[src/rtl/uart_pkg.sv]
// Shared UART definitions: state encoding, parity types and default widths
// used by both the transmitter and the receiver.
package uart_pkg;

    localparam int DATA_W_DEF  = 8;
    localparam int PRESC_W_DEF = 6;

    typedef enum logic [2:0] {
        IDLE   = 3'd0,
        START  = 3'd1,
        DATA   = 3'd2,
        PARITY = 3'd3,
        STOP   = 3'd4
    } tx_state_e;

    localparam logic PAR_XOR  = 1'b0;
    localparam logic PAR_XNOR = 1'b1;

endpackage

[src/rtl/uart_baud_cnt.sv]
// Bit-period counter: counts clk cycles within one bit and pulses bit_done
// on the last cycle of the period. A prescale of 0 behaves like 1.
module uart_baud_cnt #(
    parameter int PRESC_W = 6
) (
    input  logic               clk,
    input  logic               rst,
    input  logic               clear,
    input  logic [PRESC_W-1:0] prescale,
    output logic               bit_done
);

    logic [PRESC_W-1:0] count_reg;
    logic [PRESC_W-1:0] limit;

    assign limit    = (prescale == '0) ? '0 : prescale - PRESC_W'(1);
    assign bit_done = (count_reg == limit);

    // Restarting on bit_done makes every bit start from zero without a gap.
    always_ff @(posedge clk or negedge rst) begin
        if (!rst) begin
            count_reg <= '0;
        end else if (clear || bit_done) begin
            count_reg <= '0;
        end else begin
            count_reg <= count_reg + PRESC_W'(1);
        end
    end

endmodule

[src/rtl/uart_tx.sv]
// UART transmitter: start bit, DATA_W data bits LSB first, optional parity,
// stop bit, each held Prescale cycles. TX_OUT and busy come straight from flops.
module uart_tx
    import uart_pkg::*;
#(
    parameter int DATA_W  = DATA_W_DEF,
    parameter int PRESC_W = PRESC_W_DEF
) (
    input  logic               clk,
    input  logic               rst,
    input  logic [DATA_W-1:0]  P_DATA,
    input  logic               Data_Valid,
    input  logic               PAR_EN,
    input  logic               PAR_TYP,
    input  logic [PRESC_W-1:0] Prescale,
    output logic               TX_OUT,
    output logic               busy
);

    localparam int IDX_W = (DATA_W > 1) ? $clog2(DATA_W) : 1;

    localparam logic [2:0] ST_IDLE   = IDLE;
    localparam logic [2:0] ST_START  = START;
    localparam logic [2:0] ST_DATA   = DATA;
    localparam logic [2:0] ST_PARITY = PARITY;
    localparam logic [2:0] ST_STOP   = STOP;

    logic [2:0]         state_reg, state_next;
    logic [DATA_W-1:0]  data_reg;
    logic               par_en_reg;
    logic               par_typ_reg;
    logic [PRESC_W-1:0] presc_reg;
    logic [IDX_W-1:0]   idx_reg, idx_next, idx_inc;
    logic               tx_reg, tx_next;
    logic               busy_reg, busy_next;
    logic               load;
    logic               bit_done;
    logic               cnt_clear;
    logic               par_bit;
    logic [DATA_W:0]    par_chain;

    // Parity always comes from the latched byte, never from live P_DATA.
    assign par_chain[0] = 1'b0;
    generate
        for (genvar gi = 0; gi < DATA_W; gi++) begin : g_par
            assign par_chain[gi+1] = par_chain[gi] ^ data_reg[gi];
        end
    endgenerate
    assign par_bit = (par_typ_reg == PAR_XNOR) ? ~par_chain[DATA_W] : par_chain[DATA_W];

    assign idx_inc   = idx_reg + IDX_W'(1);
    assign cnt_clear = (state_reg == ST_IDLE);

    uart_baud_cnt #(
        .PRESC_W (PRESC_W)
    ) u_baud_cnt (
        .clk      (clk),
        .rst      (rst),
        .clear    (cnt_clear),
        .prescale (presc_reg),
        .bit_done (bit_done)
    );

    // Next line value is decided together with the next state so TX_OUT
    // changes on exactly the edge that starts the new bit.
    always_comb begin
        state_next = state_reg;
        idx_next   = idx_reg;
        tx_next    = tx_reg;
        busy_next  = busy_reg;
        load       = 1'b0;
        case (state_reg)
            ST_IDLE: begin
                tx_next   = 1'b1;
                busy_next = 1'b0;
                if (Data_Valid) begin
                    load       = 1'b1;
                    state_next = ST_START;
                    tx_next    = 1'b0;
                    busy_next  = 1'b1;
                end
            end
            ST_START: begin
                if (bit_done) begin
                    state_next = ST_DATA;
                    idx_next   = '0;
                    tx_next    = data_reg[0];
                end
            end
            ST_DATA: begin
                if (bit_done) begin
                    if (idx_reg == IDX_W'(DATA_W - 1)) begin
                        if (par_en_reg) begin
                            state_next = ST_PARITY;
                            tx_next    = par_bit;
                        end else begin
                            state_next = ST_STOP;
                            tx_next    = 1'b1;
                        end
                    end else begin
                        idx_next = idx_inc;
                        tx_next  = data_reg[idx_inc];
                    end
                end
            end
            ST_PARITY: begin
                if (bit_done) begin
                    state_next = ST_STOP;
                    tx_next    = 1'b1;
                end
            end
            ST_STOP: begin
                if (bit_done) begin
                    state_next = ST_IDLE;
                    tx_next    = 1'b1;
                    busy_next  = 1'b0;
                end
            end
            default: begin
                state_next = ST_IDLE;
                tx_next    = 1'b1;
                busy_next  = 1'b0;
            end
        endcase
    end

    always_ff @(posedge clk or negedge rst) begin
        if (!rst) begin
            state_reg   <= ST_IDLE;
            idx_reg     <= '0;
            tx_reg      <= 1'b1;
            busy_reg    <= 1'b0;
            data_reg    <= '0;
            par_en_reg  <= 1'b0;
            par_typ_reg <= 1'b0;
            presc_reg   <= '0;
        end else begin
            state_reg <= state_next;
            idx_reg   <= idx_next;
            tx_reg    <= tx_next;
            busy_reg  <= busy_next;
            if (load) begin
                data_reg    <= P_DATA;
                par_en_reg  <= PAR_EN;
                par_typ_reg <= PAR_TYP;
                presc_reg   <= Prescale;
            end
        end
    end

    assign TX_OUT = tx_reg;
    assign busy   = busy_reg;

endmodule

[config.mk]
export PLATFORM = asap7
export DESIGN_NAME = uart_tx
export DESIGN_NICKNAME = d
export VERILOG_FILES = /design/src/rtl/uart_pkg.sv /design/src/rtl/uart_baud_cnt.sv /design/src/rtl/uart_tx.sv
export SDC_FILE = /design/constraint.sdc
export NUM_CORES = 1
export LEC_CHECK = 0
export ABC_AREA = 1
export ABC_CLOCK_PERIOD_IN_PS = 295
export CORE_AREA = 2 2 10.8 11
export CORNER = TC
export DETAILED_ROUTE_END_ITERATION = 12
export DIE_AREA = 0 0 12.8 13
export DONT_BUFFER_PORTS = 1
export SLEW_MARGIN = 30
export SYNTH_ARGS = -nofsm -noshare
export SYNTH_HDL_FRONTEND = slang
export SYNTH_SLANG_ARGS = --single-unit
[constraint.sdc]
# times in ps, capacitances in fF
create_clock -name clk -period 295 [get_ports clk]
set_clock_uncertainty 10 [all_clocks]
set_input_delay 59 -clock clk [delete_from_list [all_inputs] [get_ports clk]]
set_output_delay 59 -clock clk [all_outputs]
set_load 10 [all_outputs]
## Word-level counts from Yosys, hierarchy flattened

Cells that the tools add are included.

- Bits in registers: 30
- Input bits: 19
- Word-level logic and storage cells: 73

- Add/sub/neg operators: 3
- Magnitude comparators: 1
- Equal/unequal tests: 14
- Muxes and demuxes: 27
- Bitwise logic cells: 9
- Reduce and logical (&&, ||, !) cells: 10

Operators with widths:

| cell | number |
|---|---|
| $mux 3 | 9 |
| $pmux 3 s5 | 1 |
| $mux 6 | 2 |
| $mux 1 | 11 |
| $ne 2x1->1 const B | 5 |
| $xor 1x1->1 | 7 |
| $add 6x1->6 const B | 1 |
| $eq 3x2->1 const B | 2 |
| $eq 3x3->1 const B | 2 |
| $eq 6x6->1 | 1 |
| $logic_not 6->1 | 1 |
| $ne 2x2->1 const B | 3 |
| $pmux 3 s2 | 1 |
| $reduce_and 6->1 | 1 |
| $sub 6x1->6 const B | 1 |
| $lt 3x4->1 const B | 1 |
| $pmux 1 s4 | 1 |
| $reduce_and 4->1 | 1 |
| $add 3x1->3 const B | 1 |
| $bmux 1 s3 | 1 |
| $eq 3x1->1 const B | 1 |
| $logic_not 3->1 | 1 |
| $pmux 1 s3 | 1 |
| $reduce_and 3->1 | 1 |
| other kinds (6) | 7 |

## Logic depth before layout (Yosys ltp)

Gate-level depths: netlist of the first run.

- Word-level depth: 13
- Depth in mapped cells: 11
- Depth with buffers taken out: 11

## By module

A second synthesis of the first run with hierarchy kept.

- Cell total of the unflattened synthesis: 232
- Area total of the unflattened synthesis: 30.910 um2

Modules (own cells, without submodules):

| module | times used | cells each | area each (um2) |
|---|---|---|---|
| uart_tx | 1 | 166 | 22.016 |
| uart_baud_cnt | 1 | 66 | 8.894 |

## Worst setup path after synthesis of the first run

No wires, ideal clock.

- Path type: reg-to-reg
- Start: reg presc_reg[1]
- End: reg tx_reg, in the netlist TX_OUT
- Library setup time: 28.1 ps
- Arrival: 286.2 ps
- Required time: 256.9 ps
- Setup slack: -29.3 ps
- Cell stages (with the launch flop): 10
- Clock period less this slack: 324.3 ps
- Cells stage by stage: DFFASRHQNx1 NAND2x2 NOR2x2 AOI21x1 XOR2x2 NAND2x1 NOR2x2 AOI21x1 NAND2x1 OAI21x1

- Cells in the longest elaborated chain, start to end: 5
- Elaborated cells between the ends (all ways): 8
- Classes of those cells: add/sub: 1; eq/ne: 4; mux: 1; reduce/logical: 2

RTL lines:

| element | line | RTL |
|---|---|---|
| from (decl) | uart_tx.sv:32 | `logic [PRESC_W-1:0] presc_reg;` |
| from (signal assigned) | uart_tx.sv:146 | `presc_reg <= Prescale;` |
| $sub 6x1->6 or $logic_not 6->1 (tied branches) | uart_baud_cnt.sv:16 | `assign limit = (prescale == '0) ? '0 : prescale - PRESC_W'(1);` |
| $mux 6 (*) | uart_baud_cnt.sv:16 |  |
| $eq 6x6->1 (*) | uart_baud_cnt.sv:17 | `assign bit_done = (count_reg == limit);` |
| $ne 2x1->1 (no line) | n/a |  |
| $reduce_and 3->1 (no line) (*) | n/a |  |
| to (signal assigned) | uart_tx.sv:140 | `tx_reg <= tx_next;` |
| to (decl) | uart_tx.sv:34 | `logic tx_reg, tx_next;` |

Mark *: on every way between the ends. The rest lies on a longest branch, timed or not.
A chain may end at the register's enable or synchronous reset.

## Worst setup path after layout of the first run

- Start: reg presc_reg[1]
- End: reg state_reg[1]

- Cells in the longest elaborated chain, start to end: 5
- Elaborated cells between the ends (all ways): 9
- Classes of those cells: add/sub: 1; eq/ne: 5; mux: 1; reduce/logical: 2

RTL lines:

| element | line | RTL |
|---|---|---|
| $sub 6x1->6 or $logic_not 6->1 (tied branches) | uart_baud_cnt.sv:16 |  |
| $mux 6 (*) | uart_baud_cnt.sv:16 |  |
| $eq 6x6->1 (*) | uart_baud_cnt.sv:17 |  |
| $ne 2x1->1 (no line) | n/a |  |
| $reduce_and 6->1 (no line) (*) | n/a |  |
| to (signal assigned) | uart_tx.sv:138 | `state_reg <= state_next;` |
| to (decl) | uart_tx.sv:28 | `logic [2:0] state_reg, state_next;` |

Marks and branches as above.

==> flow_summary_export.csv, run 1 <==
group,metric,value,unit
global_route,grt_usage,3.97,%
routing,via_count,1887,
routing,drt_iter0_markers,41,
run_status,run_status,"complete, but fails checks",
placement,place.port_buffers,0,
power_and_ir_drop,p_leak,24.4,nW
layout,area.growth.synth_to_final,20.7,%
timing,worst_pin_slew,131,ps
global_route,grt_total_ovfl,0,
critical_path,worstPathArrival,337,ps
routing,detail_route.vias_per_cell,5.50,
synth,syn-cell-area,29.9,µm²
synth,synth.ff_latch_count,30,
synth,synthCells,218,
global_route,grt_max_degree,31,
timing,drv_slew,0,
routing,post_drt_wl_per_cell,1.46,µm
floorplanning,fp.dieW,12.8,µm
timing,layout_min_cycle_time,315,ps
layout,layout.core_utilization,47.8,%
timing,tns,-159,ps
power_and_ir_drop,powerDensity,27000,mW/mm²
synth,synth_warnings,1,
placement,weighted_congestion_reported_at_the_end_of_routability_driven_placement,0.550,
routing,drt_pre_antenna_iters,4,
layout,largest_reg_flops,8,
synth,synth_area_per_cell,0.137,µm²
critical_path,crit_required,317,ps
floorplanning,core-area,75.6,µm²
critical_path,crit_path_max_fanout,5,
layout,area.sequential,11.4,µm²
timing,relative_slew_margins,59.1,%
critical_path,startpoint_class,"flip-flop",
floorplanning,die_y,13,µm
layout,drive_above_1_share,29.4,%
clocking,clock_tree.htree_level_count,2,
timing,fmax,3180,MHz
synth,post_synth_cell_types,24,
clocking,numCtsBuffers,5,
global_route,grt_pass1_vias,1767,
clocking,clock-root-buffer,"BUFx2",
timing,fin_crit_sh,107,%
layout,fillerInstances,431,
routing,ant_nets,0,
timing,setup-violations-final,12,
worst_hold_path,worstHoldPathType,"input pin to flip-flop",
run_status,violated_checks,"negative setup slack",
layout,final_net_count,297,
placement,post-dp-hpwl,407,µm
clocking,clk_pin_slew,32,ps
layout,multi_input_comb_area,16.8,µm²
layout,layoutNonFillerInstCount,343,
routing,drt-total-wl,502,µm
critical_path,regToRegSetupSlack,-20,ps
routing,detail_route.drc_violations,0,
floorplanning,io_pins,21,
floorplanning,placement_rows,32,
clocking,tritoncts,"done",
critical_path,setup_crit_end_kind,"flip-flop",
timing,setup_ws,-19.8,ps
clocking,max-clock-path-buffers,2,
clocking,clk-insertion-delay-late,52,ps
global_route,grt_first_pass_wirelength,837,µm
power_and_ir_drop,worst_ir_drop_vdd,4.15,mV
timing,finalHoldViolations,0,
floorplanning,design.die.area,166,µm²
timing,rsz0062_at_grt,"true",
run,maxCapViolations,0,
clocking,clock-sinks,30,
synth,ys_seq_area_share,38.0,%
placement,placedCellCount,324,
floorplanning,start_util,39.6,%
critical_path,criticalPathCategory,"flip-flop to flip-flop",
layout,total_inserted_antenna_cells,0,
-- repair_timing --
action	in CTS	in global routing
resized for setup	0	0
setup buffers	3	0
endpoints found under the hold margin	37	0
setup endpoints to repair	12	14
pin swaps	4	3
hold buffers	8	0
-- per-layer routing --
layer	up-vias	part of all wire [%]	GRT usage (%)	wire (µm)
M7	-	0	0	0
M6	0	0	0	0
M5	0	3.0	1.31	15
M4	12	10	2.07	52
M3	71	46	7.62	232
M2	1017	40	8.39	201
M1	787	-	-	-
-- report_power, final --
group	total [W]	switching, W	internal (W)
clock network	0.0000874	0.0000416	0.0000459
logic	0.000651	0.000337	0.000314
registers	0.000236	0.0000450	0.000191
total	0.000975	0.000423	0.000551
-- final timing paths --
check | startpoint | to | depth (start not counted)
setup / recovery | presc_reg[1]$_DFFE_PN0P_ | state_reg[1]$_DFFE_PN0P_ | 9
hold / removal | P_DATA[2] | data_reg[2]$_DFFE_PN0P_ | 2
setup reg to reg | presc_reg[1]$_DFFE_PN0P_ | state_reg[1]$_DFFE_PN0P_ | 9
hold reg to reg | par_typ_reg$_DFFE_PN0P_ | par_typ_reg$_DFFE_PN0P_ | 2
max in group asynchronous | rst | TX_OUT$_DFFE_PN1P_ | 1
min in group asynchronous | rst | data_reg[4]$_DFFE_PN0P_ | 1
-- placed cells by master, fill, tap and decap left out, types with 2 or more instances in the layout --
master / count
DFFASRHQNx1: 30
TIEHIx1: 30
INVx1: 30
NAND2x1: 22
BUFx3: 19
NOR2x1: 17
AO21x1: 16
XOR2x2: 14
AND3x1: 14
BUFx2: 14
OAI21x1: 11
AOI21x1: 10
AND2x2: 9
OA21x2: 9
NOR3x1: 8
NAND2x2: 5
NOR2x2: 3
AOI211x1: 3
XNOR2x2: 3
OR3x1: 2
NAND3x1: 2
BUFx6f: 2
-- Yosys cell counts --
master       count  area, µm²
XOR2x1           1      0.175
NAND2x2          4      0.583
NOR2x2           3      0.437
INVx3            1     0.0729
OAI21x1         11       1.28
INVx1           30       1.31
NAND2x1         23       2.01
XOR2x2          14       2.25
AND3x1          14       1.22
OR3x1            2      0.175
TIEHIx1          1     0.0437
XNOR2x2          3      0.481
AOI22x1          1      0.146
DFFASRHQNx1     30       11.4
AOI211x1         3      0.525
NOR3x1           8       1.28
AO21x1          16       1.40
OA21x2           9      0.919
AOI21x1         10       1.17
NOR2x1          17       1.49
BUFx2            5      0.365
OA211x2          1      0.117
AND2x2           9      0.787
NAND3x1          2      0.321
-- cell families after synthesis --
kind of cell    synth area share (%)
flops                           38.0
simple gates                    27.8
xor+xnor                        9.69
buf+inv                         5.85
other cells                    0.146
compound gates                  18.6
-- critical path, cell delays in order (launching register included) --
cell,delay [ps]
DFFASRHQNx1,72
NAND2x2,18
BUFx6f,23
XOR2x2,33
NOR2x1,12
XOR2x2,37
NOR2x2,18
AOI21x1,36
NOR3x1,23
NOR2x1,13
-- stage by stage --
| stage | total power (W) | worst slack [ps] | cell area, µm² | hold WS (ps) |
|---|---|---|---|---|
| after floorplan | 0.000792 | -26.2 | 31.3 | 22.3 |
| after global placement | 0.000873 | -15.8 | 34.5 | 28.0 |
| after detailed placement | 0.000879 | -23.2 | 34.5 | 28.1 |
| after CTS | 0.000983 | -20.0 | 36.1 | 7.79 |
| after global routing | 0.00102 | -31.2 | 36.1 | 3.68 |
| final | 0.000975 | -19.8 | 36.1 | 7.59 |
-- final cells by class --
| cell class | count | area share, % |
|---|---|---|
| Multi-Input combinational cell | 151 | 46.6 |
| Sequential cell | 30 | 31.5 |
| Timing Repair Buffer | 29 | 7.02 |
| Tap cell | 64 | 5.17 |
| Inverter | 31 | 3.84 |
| Tie cell | 30 | 3.63 |
| Clock buffer | 8 | 2.26 |
Note: power is estimated with default switching activity, not from simulation.
==> inputs of run 2 (changes only) <==
--- a/config.mk
+++ b/config.mk
@@ -5,12 +5,11 @@
 export SDC_FILE = /design/constraint.sdc
 export NUM_CORES = 1
 export LEC_CHECK = 0
-export ABC_AREA = 1
 export ABC_CLOCK_PERIOD_IN_PS = 295
-export CORE_AREA = 2 2 10.8 11
+export CORE_AREA = 2 2 10.7 10.9
 export CORNER = TC
 export DETAILED_ROUTE_END_ITERATION = 12
-export DIE_AREA = 0 0 12.8 13
+export DIE_AREA = 0 0 12.7 12.9
 export DONT_BUFFER_PORTS = 1
 export SLEW_MARGIN = 30
 export SYNTH_ARGS = -nofsm -noshare
==> flow_summary_export.csv, run 2 <==
group,metric,value,unit
synth,syn-cell-area,29.3,µm²
power_and_ir_drop,p_leak,26.1,nW
critical_path,crit_required,316,ps
placement,weighted_congestion_reported_at_the_end_of_routability_driven_placement,0.567,
layout,largest_reg_flops,8,
critical_path,crit_path_max_fanout,7,
power_and_ir_drop,netSwitchingPower,0.000387,W
routing,drt-total-wl,561,µm
power_and_ir_drop,comb_power_share,67.3,%
clocking,numCtsBuffers,5,
placement,place.port_buffers,0,
floorplanning,core-area,74.6,µm²
floorplanning,io_pins,21,
global_route,grt_max_degree,34,
floorplanning,die_y,12.9,µm
run_status,run_status,"complete, but fails checks",
timing,fmax,3070,MHz
synth,synth_warnings,1,
layout,top_library_cells_by_usage_in_the_layout_fill_and_taps_aside,"34 x BUFx3, 30 x DFFASRHQNx1, 30 x TIEHIx1",
power_and_ir_drop,powerDensity,27300,mW/mm²
synth,post_synth_cell_types,32,
critical_path,r2r-start,"presc_reg[2]$_DFFE_PN0P_",
critical_path,startpoint_class,"flip-flop",
routing,detail_route.drc_violations,0,
synth,synthArstFlopShare,100,%
worst_hold_path,worstHoldPathType,"input pin to asynchronous set/reset pin",
synth,synth_common_cells,"30 x DFFASRHQNx1, 22 x AO21x1, 19 x NOR2x1",
power_and_ir_drop,worst_ir_drop_vdd,4.59,mV
placement,post-dp-hpwl,414,µm
run_status,violated_checks,"negative setup slack",
timing,rsz0062_at_grt,"true",
layout,area.growth.synth_to_final,24.5,%
synth,synth_top_cells_by_area,"DFFASRHQNx1 39%, AO21x1 6.6%, XNOR2x2 6.6%",
timing,drv_slew,0,
global_route,grt_pass1_vias,1958,
floorplanning,design.die.area,164,µm²
synth,synthCells,206,
critical_path,criticalPathCategory,"flip-flop to flip-flop",
routing,drt_pre_antenna_iters,3,
global_route,grt_total_ovfl,0,
layout,drive_above_1_share,38.1,%
floorplanning,placement_rows,32,
routing,ant_nets,0,
synth,post-synth-top-area-cell,"DFFASRHQNx1",
critical_path,worstRegToRegCells,6,
timing,worst_pin_slew,140,ps
layout,leading_cell_type_in_the_layout_fill_and_taps_excluded,"BUFx3",
synth,synth_most_common_cell,"DFFASRHQNx1",
critical_path,setup_crit_end_kind,"flip-flop",
critical_path,regToRegEndpoint,"idx_reg[0]$_DFFE_PN0P_",
floorplanning,fp.dieW,12.7,µm
timing,fin_crit_sh,111,%
synth,synth-main-ff-cell,"DFFASRHQNx1",
critical_path,worstPathArrival,348,ps
floorplanning,start_util,39.2,%
routing,via_count,2104,
synth,ys_seq_area_share,38.9,%
clocking,clk_pin_slew,28,ps
layout,final_net_count,301,
placement,preCtsSetupSlack,-40.7,ps
timing,setup_ws,-31.1,ps
power_and_ir_drop,power.total,0.000993,W
clocking,clk-insertion-delay-late,50,ps
clocking,clock-sinks,30,
clocking,tritoncts,"done",
synth,synth_top_area_share,38.9,%
timing,setup-violations-final,14,
power_and_ir_drop,power.share.clock,6.9,%
synth,synth_area_per_cell,0.142,µm²
layout,total_inserted_antenna_cells,0,
timing,relative_slew_margins,56.1,%
routing,drt_iter0_markers,46,
power_and_ir_drop,netSwitchingFraction,39.0,%
timing,layout_min_cycle_time,326,ps
clocking,clock-root-buffer,"BUFx2",
timing,finalHoldViolations,0,
global_route,grt_first_pass_wirelength,937,µm
clocking,max-clock-path-buffers,2,
run,maxCapViolations,0,
power_and_ir_drop,power_report.internal_total,0.000606,W
critical_path,regToRegSetupSlack,-31,ps
clocking,clock_tree.htree_level_count,2,
routing,detail_route.vias_per_cell,6.10,
layout,layout.core_utilization,48.8,%
global_route,grt_usage,4.33,%
power_and_ir_drop,share_seq_of_total_power,25.8,%
routing,post_drt_wl_per_cell,1.63,µm
synth,synth.ff_latch_count,30,
run 2: layout make-up:
| type | count | area [µm²] |
|---|---|---|
| Tie cell | 30 | 1.31 |
| Tap cell | 64 | 1.87 |
| Inverter | 15 | 0.656 |
| Timing Repair Buffer | 53 | 4.51 |
| Fill cell | 381 | 38.2 |
| Sequential cell | 30 | 11.4 |
| Multi-Input combinational cell | 147 | 16.2 |
| Clock buffer | 6 | 0.539 |
run 2: stage by stage:
step	hold slack (ps)	instances	TNS, ps	instance area (µm²)
floorplan	22.3	235	-144	30.6
global placement	28.8	316	-338	33.8
detailed placement	28.9	316	-358	33.8
CTS	12.5	341	-277	36.0
global route	9.47	345	-427	36.4
finish	12.8	345	-305	36.4
run 2: worst max-delay path by stage:
stage,slack [ps],cells past startpoint,start,to
floorplan,-33,8,presc_reg[0]$_DFFE_PN0P_,idx_reg[0]$_DFFE_PN0P_
global placement,-38,6,presc_reg[2]$_DFFE_PN0P_,idx_reg[0]$_DFFE_PN0P_
detailed placement,-41,6,presc_reg[2]$_DFFE_PN0P_,idx_reg[0]$_DFFE_PN0P_
CTS,-32,6,presc_reg[2]$_DFFE_PN0P_,idx_reg[0]$_DFFE_PN0P_
global route,-39,6,presc_reg[2]$_DFFE_PN0P_,idx_reg[0]$_DFFE_PN0P_
finish,-31,6,presc_reg[2]$_DFFE_PN0P_,idx_reg[0]$_DFFE_PN0P_
run 2: power by group through the flow:
stage	Sequential (W)	Combinational [W]	Clock (W)
3_3_place_gp	0.000261	0.000614	0
5_1_grt	0.000262	0.000698	0.0000729
3_5_place_dp	0.000260	0.000618	0
6_report	0.000257	0.000669	0.0000681
2_1_floorplan	0.000250	0.000526	0
4_1_cts	0.000257	0.000648	0.0000695
run 2: kinds of logic (layout without fill, tap and decap cells):
| family | count (synthesis) | after routing | share of synthesized area [%] |
|---|---|---|---|
| buffers and inverters | 29 | 74 | 6.98 |
| and+or+nand+nor | 75 | 76 | 24.7 |
| other | 1 | 30 | 0.149 |
| AOI/OAI and AO/OA | 56 | 56 | 21.1 |
| DFF | 30 | 30 | 38.9 |
| xor gates and xnor gates | 15 | 15 | 8.22 |
run 2: timing repair:
action                                  CTS  global route
setup buffers                             1             4
endpoints found under the setup margin   14            14
hold buffers                             17             0
pin swaps                                11             4
hold endpoints to repair                 46             0
gates resized for setup                   4             0
cloned                                    1             0
run 2: critical path, cell delays in order, from the launching register on:
cell and delay, ps:
DFFASRHQNx1 78, AND4x2 36, OA211x2 38, OR4x1 42
OR3x2 46, OR5x1 47, OAI21x1 10
run 2: layer usage:
metal | vias to the layer above | GRT usage [%] | routed length (µm)
M1 | 838 | - | -
M2 | 1169 | 9.59 | 229
M3 | 84 | 8.27 | 269
M4 | 13 | 1.55 | 41
M5 | 0 | 1.74 | 22
M6 | 0 | 0 | 0
M7 | - | 0 | 0
==> inputs of run 3 (changes only) <==
--- a/config.mk
+++ b/config.mk
@@ -5,7 +5,7 @@
 export SDC_FILE = /design/constraint.sdc
 export NUM_CORES = 1
 export LEC_CHECK = 0
-export ABC_CLOCK_PERIOD_IN_PS = 295
+export ABC_CLOCK_PERIOD_IN_PS = 390
 export CORE_AREA = 2 2 10.7 10.9
 export CORNER = TC
 export DETAILED_ROUTE_END_ITERATION = 12
==> constraint.sdc (replaced) <==
# times in ps, capacitances in fF
create_clock -name clk -period 390 [get_ports clk]
set_clock_uncertainty 10 [all_clocks]
set_input_delay 78 -clock clk [delete_from_list [all_inputs] [get_ports clk]]
set_output_delay 78 -clock clk [all_outputs]
set_load 10 [all_outputs]
==> flow_summary_export.csv, run 3 (synthesis gave the netlist of run 2 again) <==
group,metric,value,unit
run_status,run_status,"finished clean",
layout,layout.core_utilization,42.9,%
clocking,clock_tree.htree_level_count,2,
layout,largest_reg_flops,8,
timing,finalHoldViolations,0,
layout,total_inserted_antenna_cells,0,
timing,setup-violations-final,0,
layout,multi_input_comb_area,15.8,µm²
timing,fmax,2780,MHz
clocking,clock-root-buffer,"BUFx2",
clocking,clk_pin_slew,27,ps
layout,top_library_cells_by_usage_in_the_layout_fill_and_taps_aside,"30 x DFFASRHQNx1, 30 x TIEHIx1, 22 x AO21x1",
floorplanning,design.die.area,164,µm²
clocking,max-clock-path-buffers,2,
layout,final_net_count,253,
layout,drive_above_1_share,23.6,%
timing,fin_crit_sh,92.3,%
placement,post-dp-hpwl,386,µm
routing,via_count,1911,
clocking,numCtsBuffers,5,
power_and_ir_drop,power_report.internal_total,0.000389,W
worst_hold_path,worst_hold_startpoint,"P_DATA[4]",
timing,setup_ws,30.1,ps
placement,place.port_buffers,0,
critical_path,worstPathArrival,382,ps
placement,preCtsSetupSlack,30.6,ps
power_and_ir_drop,share_seq_of_total_power,32.0,%
power_and_ir_drop,comb_power_share,60.2,%
timing,layout_min_cycle_time,360,ps
run,maxCapViolations,0,
power_and_ir_drop,worst_ir_drop_vdd,3.38,mV
clocking,clk-insertion-delay-late,50,ps
layout,area.growth.synth_to_final,9.57,%
timing,tns,0,ps
routing,drt-total-wl,506,µm
floorplanning,start_util,39.2,%
routing,detail_route.drc_violations,0,
global_route,grt_max_degree,34,
power_and_ir_drop,powerDensity,20300,mW/mm²
clocking,tritoncts,"done",
routing,drt_pre_antenna_iters,4,
global_route,grt_usage,3.76,%
routing,detail_route.vias_per_cell,6.43,
timing,relative_slew_margins,58.6,%
critical_path,setup_crit_end_kind,"flip-flop",
critical_path,max_stage_delay,90,ps
critical_path,startpoint_class,"flip-flop",
power_and_ir_drop,power.share.clock,7.7,%
clocking,clock-sinks,30,
timing,rsz0062_at_grt,"false",
critical_path,start_point_of_the_critical_path,"presc_reg[1]$_DFFE_PN0P_",
timing,drv_slew,0,
floorplanning,placement_rows,32,
power_and_ir_drop,netSwitchingFraction,40.1,%
timing,worst_hold_slack,18.4,ps
layout,area.sequential,11.4,µm²
critical_path,critical_path.cell_chain,"AND4x2 -> NOR3x1 -> OR4x1 -> OR3x1 -> OAI21x1 -> AO221x1",
critical_path,crit_required,412,ps
routing,ant_nets,0,
global_route,grt_total_ovfl,0,
layout,fillerInstances,374,
power_and_ir_drop,p_leak,20.2,nW
critical_path,crit_path_max_fanout,8,
floorplanning,die_y,12.9,µm
clocking,postCtsSetupRepairBufs,0,
critical_path,r2r-start,"presc_reg[1]$_DFFE_PN0P_",
critical_path,criticalPathCategory,"flip-flop to flip-flop",
power_and_ir_drop,netSwitchingPower,0.000261,W
routing,post_drt_wl_per_cell,1.70,µm
floorplanning,core-area,74.6,µm²
global_route,grt_pass1_vias,1694,
critical_path,critical-path-slowest-cell,"DFFASRHQNx1",
clocking,cts.repair.resized,0,
placement,weighted_congestion_reported_at_the_end_of_routability_driven_placement,0.542,
floorplanning,io_pins,21,
timing,worst_pin_slew,133,ps
floorplanning,fp.dieW,12.7,µm
routing,drt_iter0_markers,51,
global_route,grt_first_pass_wirelength,821,µm
worst_hold_path,worstHoldPathType,"input pin to flip-flop",
==> run 3: path summary, 6_finish.rpt <==
kind                                                           to  slack, ps  cells past startpoint
worst max-delay path                     state_reg[1]$_DFFE_PN0P_         30                      6
worst min-delay path                      data_reg[4]$_DFFE_PN0P_         18                      1
worst max register to register           state_reg[1]$_DFFE_PN0P_         30                      6
worst min register to register             idx_reg[2]$_DFFE_PN0P_         61                      1
max in group asynchronous                      TX_OUT$_DFFE_PN1P_        266                      1
min in group asynchronous       u_baud_cnt.count_reg[3]$_DFF_PN0_         34                      1
==> run 3: cell type report <==
| cell class | instances | area share, % |
|---|---|---|
| Multi-Input combinational cell | 146 | 49.3 |
| Sequential cell | 30 | 35.5 |
| Tap cell | 64 | 5.82 |
| Tie cell | 30 | 4.09 |
| Inverter | 15 | 2.05 |
| Clock buffer | 6 | 1.68 |
| Timing Repair Buffer | 6 | 1.59 |
==> run 3: timing repair <==
action                     in CTS  in global routing
hold endpoints to repair       30                  0
setup endpoints to repair       0                  0
hold buffers                    1                  0
==> run 3: critical path, delay by kind of cell, from the launching register on <==
| kind | cells | cell delay, ps |
|---|---|---|
| compound gates | 2 | 63 |
| flops | 1 | 90 |
| simple gates | 4 | 177 |
==> run 3: stage by stage <==
stage	instance area (µm²)	total power, W	instances
floorplan	30.5	0.000584	235
global placement	31.4	0.000599	290
detailed placement	31.4	0.000601	290
CTS	32.1	0.000652	297
global route	32.1	0.000676	297
finish	32.1	0.000650	297
==> run 3: power groups by stage <==
| stage | clock network [W] | logic [W] | registers, W |
|---|---|---|---|
| 6_report | 0.0000503 | 0.000391 | 0.000208 |
| 3_3_place_gp | 0 | 0.000388 | 0.000212 |
| 3_5_place_dp | 0 | 0.000390 | 0.000211 |
| 4_1_cts | 0.0000509 | 0.000393 | 0.000209 |
| 5_1_grt | 0.0000543 | 0.000409 | 0.000213 |
| 2_1_floorplan | 0 | 0.000395 | 0.000189 |
==> run 3: per-layer routing <==
layer / global-route usage, % / vias to the layer above / wire, µm
M5: 1.49 / 0 / 16
M4: 1.77 / 11 / 41
M7: 0 / - / 0
M6: 0 / 0 / 0
M2: 8.40 / 1074 / 216
M3: 6.83 / 84 / 232
M1: - / 742 / -
